--- config.mk ---
export PLATFORM = ihp-sg13g2
export DESIGN_NAME = dz_modem_filter_flat
export DESIGN_NICKNAME = d
export VERILOG_FILES = /design/src/rtl/dz_modem_filter_pkg.sv /design/src/rtl/dz_modem_filter_if.sv /design/src/rtl/dz_modem_filter_debounce.sv /design/src/rtl/dz_modem_filter.sv /design/src/flat_wrapper.sv
export SDC_FILE = /design/constraint.sdc
export NUM_CORES = 1
export LEC_CHECK = 0
export ABC_AREA = 1
export BUFFER_PORTS_ARGS = -buffer_cell sg13g2_buf_2
export CAP_MARGIN = 10
export CORE_AREA = 18 18 120 223
export CTS_CLUSTER_SIZE = 5
export DETAILED_ROUTE_END_ITERATION = 10
export DIE_AREA = 0 0 138 241
export GPL_TIMING_DRIVEN = 0
export PLACE_DENSITY_LB_ADDON = 0.25
export SETUP_SLACK_MARGIN = 0.15
export SLEW_MARGIN = 20
export SYNTH_ARGS = -nofsm -noshare
export SYNTH_HDL_FRONTEND = slang
export SYNTH_SLANG_ARGS = --single-unit
--- constraint.sdc ---
create_clock -name clk -period 1.6 [get_ports clk]
set_input_delay 0.4 -clock clk [delete_from_list [all_inputs] [get_ports clk]]
set_output_delay 0.4 -clock clk [all_outputs]
set_load 0.005 [all_outputs]
--- src/rtl/dz_modem_filter_pkg.sv ---
// Purpose: shared types and line-layout constants for the DZ11 modem-control filter.
// Latency: n/a (types and constants only).
// Backpressure: n/a.
// Contents: dzModem_t is the 16-bit {CO[7:0],RI[7:0]} vector.
// DZ_CO_LSB/DZ_RI_LSB locate each field inside that vector.
package dz_modem_pkg;

  typedef logic [15:0] dzModem_t;

  localparam int DZ_CO_LSB = 8;
  localparam int DZ_RI_LSB = 0;
  localparam int DZ_LINES  = 8;

endpackage

--- src/rtl/dz_modem_filter_if.sv ---
// Purpose: bundles the raw modem pins and the conditioned MSR-side levels.
// Latency: n/a (wires only).
// Backpressure: none; every signal is a level, sampled by the receiver each clock.
// Ports: rawCO/rawRI are pins into the filter.
// dzCO/dzRI/dzCHG/dzCHGMSK come out of the filter.
// master = pin/MSR side, slave = filter.
interface dz_modem_if;
  import dz_modem_pkg::*;

  logic [DZ_LINES-1:0] rawCO;
  logic [DZ_LINES-1:0] rawRI;
  logic [DZ_LINES-1:0] dzCO;
  logic [DZ_LINES-1:0] dzRI;
  logic                dzCHG;
  dzModem_t            dzCHGMSK;

  modport master (
    output rawCO, rawRI,
    input  dzCO, dzRI, dzCHG, dzCHGMSK
  );

  modport slave (
    input  rawCO, rawRI,
    output dzCO, dzRI, dzCHG, dzCHGMSK
  );

endinterface

--- src/rtl/dz_modem_filter_debounce.sv ---
// Purpose: one modem-control bit.
//   It has a 2-flop synchroniser, a tick-driven debounce counter and a registered output level.
// Latency: 2 clocks sync + DEBOUNCE ticks (the first tick may be partial).
// Backpressure: none; out_o is a level.
// Ports: clk, rst (sync, active-high), tick_i (shared prescaler tick), raw_i (async pin).
//   out_o is the clean level.
//   upd_o is high in the cycle whose edge flips out_o.
module dz_debounce_bit #(
  parameter int DEBOUNCE = 8
) (
  input  logic clk,
  input  logic rst,
  input  logic tick_i,
  input  logic raw_i,
  output logic out_o,
  output logic upd_o
);

  localparam int DCW = $clog2(DEBOUNCE + 1);

  logic           meta_q;
  logic           syn_q;
  logic           out_q, out_d;
  logic [DCW-1:0] dc_q, dc_d;

  // Any clock where the synchronised level agrees with the output clears
  // the count, so a level must disagree across DEBOUNCE consecutive ticks.
  always_comb begin
    out_d = out_q;
    dc_d  = dc_q;
    upd_o = 1'b0;
    if (syn_q == out_q) begin
      dc_d = '0;
    end else if (tick_i) begin
      if (dc_q == DCW'(DEBOUNCE - 1)) begin
        out_d = syn_q;
        dc_d  = '0;
        upd_o = 1'b1;
      end else begin
        dc_d = dc_q + DCW'(1);
      end
    end
  end

  always_ff @(posedge clk) begin
    if (rst) begin
      meta_q <= 1'b0;
      syn_q  <= 1'b0;
      out_q  <= 1'b0;
      dc_q   <= '0;
    end else begin
      meta_q <= raw_i;
      syn_q  <= meta_q;
      out_q  <= out_d;
      dc_q   <= dc_d;
    end
  end

  assign out_o = out_q;

endmodule

--- src/rtl/dz_modem_filter.sv ---
// Purpose: conditions 8 lines of DZ11 carrier-detect / ring-indicator inputs for the MSR.
// Latency: between (DEBOUNCE-1)*PRESCALE+3 and DEBOUNCE*PRESCALE+2 clocks, pin to output.
// Backpressure: none; outputs are registered levels, sampled every clock.
// Ports: clk, rst (sync, active-high), bus (dz_modem_if.slave: rawCO/rawRI in;
//   dzCO/dzRI/dzCHG/dzCHGMSK out).
// Optional feature: define DZ_MODEM_CHANGE_EN for the dzCHG strobe and the dzCHGMSK register.
//   When it is undefined, both are tied to zero.
module dz_modem_filter
  import dz_modem_pkg::*;
#(
  parameter int PRESCALE = 50000,
  parameter int DEBOUNCE = 8
) (
  input  logic      clk,
  input  logic      rst,
  dz_modem_if.slave bus
);

  localparam int CNTW = (PRESCALE > 1) ? $clog2(PRESCALE) : 1;

  logic [CNTW-1:0] cnt_q, cnt_d;
  logic            tick;
  dzModem_t        raw_vec;
  dzModem_t        out_vec;
  dzModem_t        upd_vec;

  // Shared prescaler. One tick per PRESCALE clocks drives all 16 bits,
  // so bits that qualify together update on the same edge.
  assign tick  = (cnt_q == CNTW'(PRESCALE - 1));
  assign cnt_d = tick ? '0 : cnt_q + CNTW'(1);

  always_ff @(posedge clk) begin
    if (rst) begin
      cnt_q <= '0;
    end else begin
      cnt_q <= cnt_d;
    end
  end

  assign raw_vec = {bus.rawCO, bus.rawRI};

  for (genvar i = 0; i < 16; i++) begin : g_bit
    dz_debounce_bit #(
      .DEBOUNCE(DEBOUNCE)
    ) u_bit (
      .clk   (clk),
      .rst   (rst),
      .tick_i(tick),
      .raw_i (raw_vec[i]),
      .out_o (out_vec[i]),
      .upd_o (upd_vec[i])
    );
  end

  assign bus.dzCO = out_vec[DZ_CO_LSB +: DZ_LINES];
  assign bus.dzRI = out_vec[DZ_RI_LSB +: DZ_LINES];

`ifdef DZ_MODEM_CHANGE_EN
  logic     chg_q;
  dzModem_t msk_q;

  // An update always flips its bit, so upd_vec already equals old^new.
  // Registering upd_vec on the same edge as the outputs makes the strobe
  // and mask line up with the new output levels.
  always_ff @(posedge clk) begin
    if (rst) begin
      chg_q <= 1'b0;
      msk_q <= '0;
    end else begin
      chg_q <= |upd_vec;
      if (|upd_vec) begin
        msk_q <= upd_vec;
      end
    end
  end

  assign bus.dzCHG    = chg_q;
  assign bus.dzCHGMSK = msk_q;
`else
  logic unused_upd;
  assign unused_upd   = ^upd_vec;
  assign bus.dzCHG    = 1'b0;
  assign bus.dzCHGMSK = '0;
`endif

endmodule

--- src/flat_wrapper.sv ---
// flat-port wrapper written by rule: the top's interface ports become plain ports
module dz_modem_filter_flat import dz_modem_pkg::*;
#(
  parameter int PRESCALE = 50000,
  parameter int DEBOUNCE = 8
)
  (clk, rst, bus_rawCO, bus_rawRI, bus_dzCO, bus_dzRI, bus_dzCHG, bus_dzCHGMSK);
  dz_modem_if bus_i ();
  input  logic clk;
  input  logic rst;
  input wire logic [$bits(bus_i.rawCO)-1:0] bus_rawCO;
  input wire logic [$bits(bus_i.rawRI)-1:0] bus_rawRI;
  output wire logic [$bits(bus_i.dzCO)-1:0] bus_dzCO;
  output wire logic [$bits(bus_i.dzRI)-1:0] bus_dzRI;
  output wire logic [$bits(bus_i.dzCHG)-1:0] bus_dzCHG;
  output wire logic [$bits(bus_i.dzCHGMSK)-1:0] bus_dzCHGMSK;
  assign bus_i.rawCO = bus_rawCO;
  assign bus_i.rawRI = bus_rawRI;
  assign bus_dzCO = bus_i.dzCO;
  assign bus_dzRI = bus_i.dzRI;
  assign bus_dzCHG = bus_i.dzCHG;
  assign bus_dzCHGMSK = bus_i.dzCHGMSK;
  dz_modem_filter #(.PRESCALE(PRESCALE), .DEBOUNCE(DEBOUNCE)) u_core (.clk(clk), .rst(rst), .bus(bus_i));
endmodule
==> run metrics <==
Die W about 140 microns; R2R setup slack approximately 0.22 ns; DP HPWL roughly 12 mm; CTS Root Cell buf_8; #FFs+latches synth approximately 130; CTS clk-pin slew, worst paths around 0.020 ns; site row count 53; All-Layer GR Usage a little over 7%; Syn-to-layout area delta 34.2%; Synth cell types 22; setup clock skew after layout a little under 0.009 ns; fin area about 0.014 sq mm; Critical Path RT 1.83 ns; count of final hold-check violations 0; Slew Limit Fails 0; mapped cell area between 0.01 and 0.015 sq mm; Placed Area 0.0115 sq mm; antenna violations before repair 0; die area approximately 0.033 sq mm; top post-synthesis cells by area dfrbpq_1 (62%), nor3_1 (7.7%), nor2b_1 (7.1%); IO Count 51; htree depth 5; Max Buffers Root-to-Sink 3; RSZ-0062 raised after global routing true; Buffers on Ports 32; max-fanout violation count 1; Die Y ~240 microns; Initial Util 49.5%; Vias/cell 5.16; Final setup viols 0; Inserted Diodes 0; # hold bufs at CTS 0; total power 0.00864 W; drt first pass iters 4; outcome complete, but fails checks; Clock Latency Late Sink 0.37 ns; CTS tree done; WS Path Type reg2reg; Final nets 870; DR WL Metal3 5.85 mm; synthesized area per cell between 15 and 20 sq um; cell taking the most area after synthesis dfrbpq_1; Metal2 WL about 11 mm; first-pass GRT wire length about 27 mm; Worst Setup End Kind flop; final std cells w/o fill 850; grt ovf 0; sequential element share of the synthesized area 62.2%; worst slew pin tran between 0.2 and 0.3 ns; share of Yosys cell area claimed by the top area cell type slightly above 60%; Pwr Density around 640 mW/mm^2; Hold Crit Class in2reg; Post-Route WL ~17 mm; drt drc 0; core region area just over 0.02 sq mm; Num CTS Buffers 49; largest net degree at the start of global routing 17; ANT nets after route 0; max cap viols 0; prevailing post-synth register cell dfrbpq_1; leakage power between 500 and 600 nW; CTS Sinks 128; vias in the first global route between 4000 and 5000; tap cells 0; share of layout cells above drive strength 1 ~16%; Final Cycle Share 86.1%; Max stage delay on crit path between 0.2 and 0.25 ns; Post-synth top cells dfrbpq_1 (128), nor3_1 (86), nor2b_1 (79); minimum clock period after layout around 1.4 ns; count leader, synth dfrbpq_1; final setup TNS 0 ns; slowest library cell on the worst path dfrbpq_2; Final Wtd Congestion 0.510; placed cells roughly 780; arrival time at the worst endpoint 1.61 ns; worst-path fanout max 8; vias 4385; Post-Syn Instances 589; violated checks max-fanout violations; maximum clock frequency 726 MHz; Max rail drop VDD roughly 7 mV; synthesis warning total 1; worst relative slew slack 89.2%; wire per inst just over 20 microns; Setup crit start kind flop; cell breakdown of the critical path nand4_1 -> nor2_1 -> nand3b_1 -> inv_2 -> buf_8 -> buf_8 -> nand3_1 -> nand2b_1 -> buf_1 -> nor3_1 -> nor3_1; First DRT Iteration DRCs 294; WL Metal4 roughly 460 microns
## sequential cells by signal, indices dropped and copies added (netlist names)
name and count:
u_core.g_bit.u_bit.dc_q 64, u_core.cnt_q 16, u_core.g_bit.u_bit.meta_q 16, u_core.g_bit.u_bit.out_o 16, u_core.g_bit.u_bit.syn_q 16
## cell usage in the layout (no fill, tap or decap), types with 33 or more instances in the layout
cell      instances
buf_1            71
buf_2            33
buf_8            40
dfrbpq_1        120
inv_1            49
nand3_1          40
nor2_1           62
nor2b_1          62
nor3_1           78
tiehi           128
## final timing paths
path,from,depth (start not counted),to
max,u_core.cnt_q[14]$_SDFF_PP0_,11,u_core.g_bit[15].u_bit.out_o$_SDFFE_PP0P_
min,bus_rawCO[5],2,u_core.g_bit[13].u_bit.meta_q$_SDFF_PP0_
max reg2reg,u_core.cnt_q[14]$_SDFF_PP0_,11,u_core.g_bit[15].u_bit.out_o$_SDFFE_PP0P_
min reg2reg,u_core.g_bit[11].u_bit.meta_q$_SDFF_PP0_,1,u_core.g_bit[11].u_bit.syn_q$_SDFF_PP0_
## layer usage
metal,up-vias,track usage (%),part of all wire [%]
Metal1,2395,-,-
Metal4,2,0.0560,2.7
Metal3,79,8.91,34
Metal5,-,0,0.035
Metal2,1909,21.8,63
## metrics by stage
stage	hold slack, ns	util [%]	setup WS, ns
2_1_floorplan	0.246	-	0.319
3_3_place_gp	0.248	56.0	-0.0833
3_5_place_dp	0.249	56.4	-0.218
4_1_cts	0.164	64.7	0.152
5_1_grt	0.143	66.4	0.101
6_report	0.184	66.4	0.222
## final cells by class
cell class	instances	area [sq um]
Fill cell	989	6850
Sequential cell	128	6290
Multi-Input combinational cell	358	3290
Clock buffer	49	1500
Tie cell	145	1050
Timing Repair Buffer	69	646
Buffer	47	437
Inverter	54	314
## what timing repair did
item                       in CTS  in global routing
gates resized for setup        28                 43
setup endpoints to repair      59                 59
pin swaps                       7                 15
setup buffers                   8                 17
## critical path, delay by kind of cell (launching register included)
family / cells / cell delay, ns
DFF: 1 / 0.21
buffers and inverters: 4 / 0.37
and+or+nand+nor: 7 / 0.67
## report_power, final
part,internal [W],switching (W)
logic,0.0000482,0.0000915
clock network,0.00296,0.00115
registers,0.00438,0.0000123
## kinds of logic after synthesis
logic type | Yosys count | synth area share, %
AND/OR/NAND/NOR | 309 | 27.0
flip-flops | 128 | 62.2
buffers and inverters | 101 | 6.30
AO/OA/AOI/OAI | 49 | 4.41
other | 2 | 0.144
Note: power is estimated with default switching activity, not from simulation.
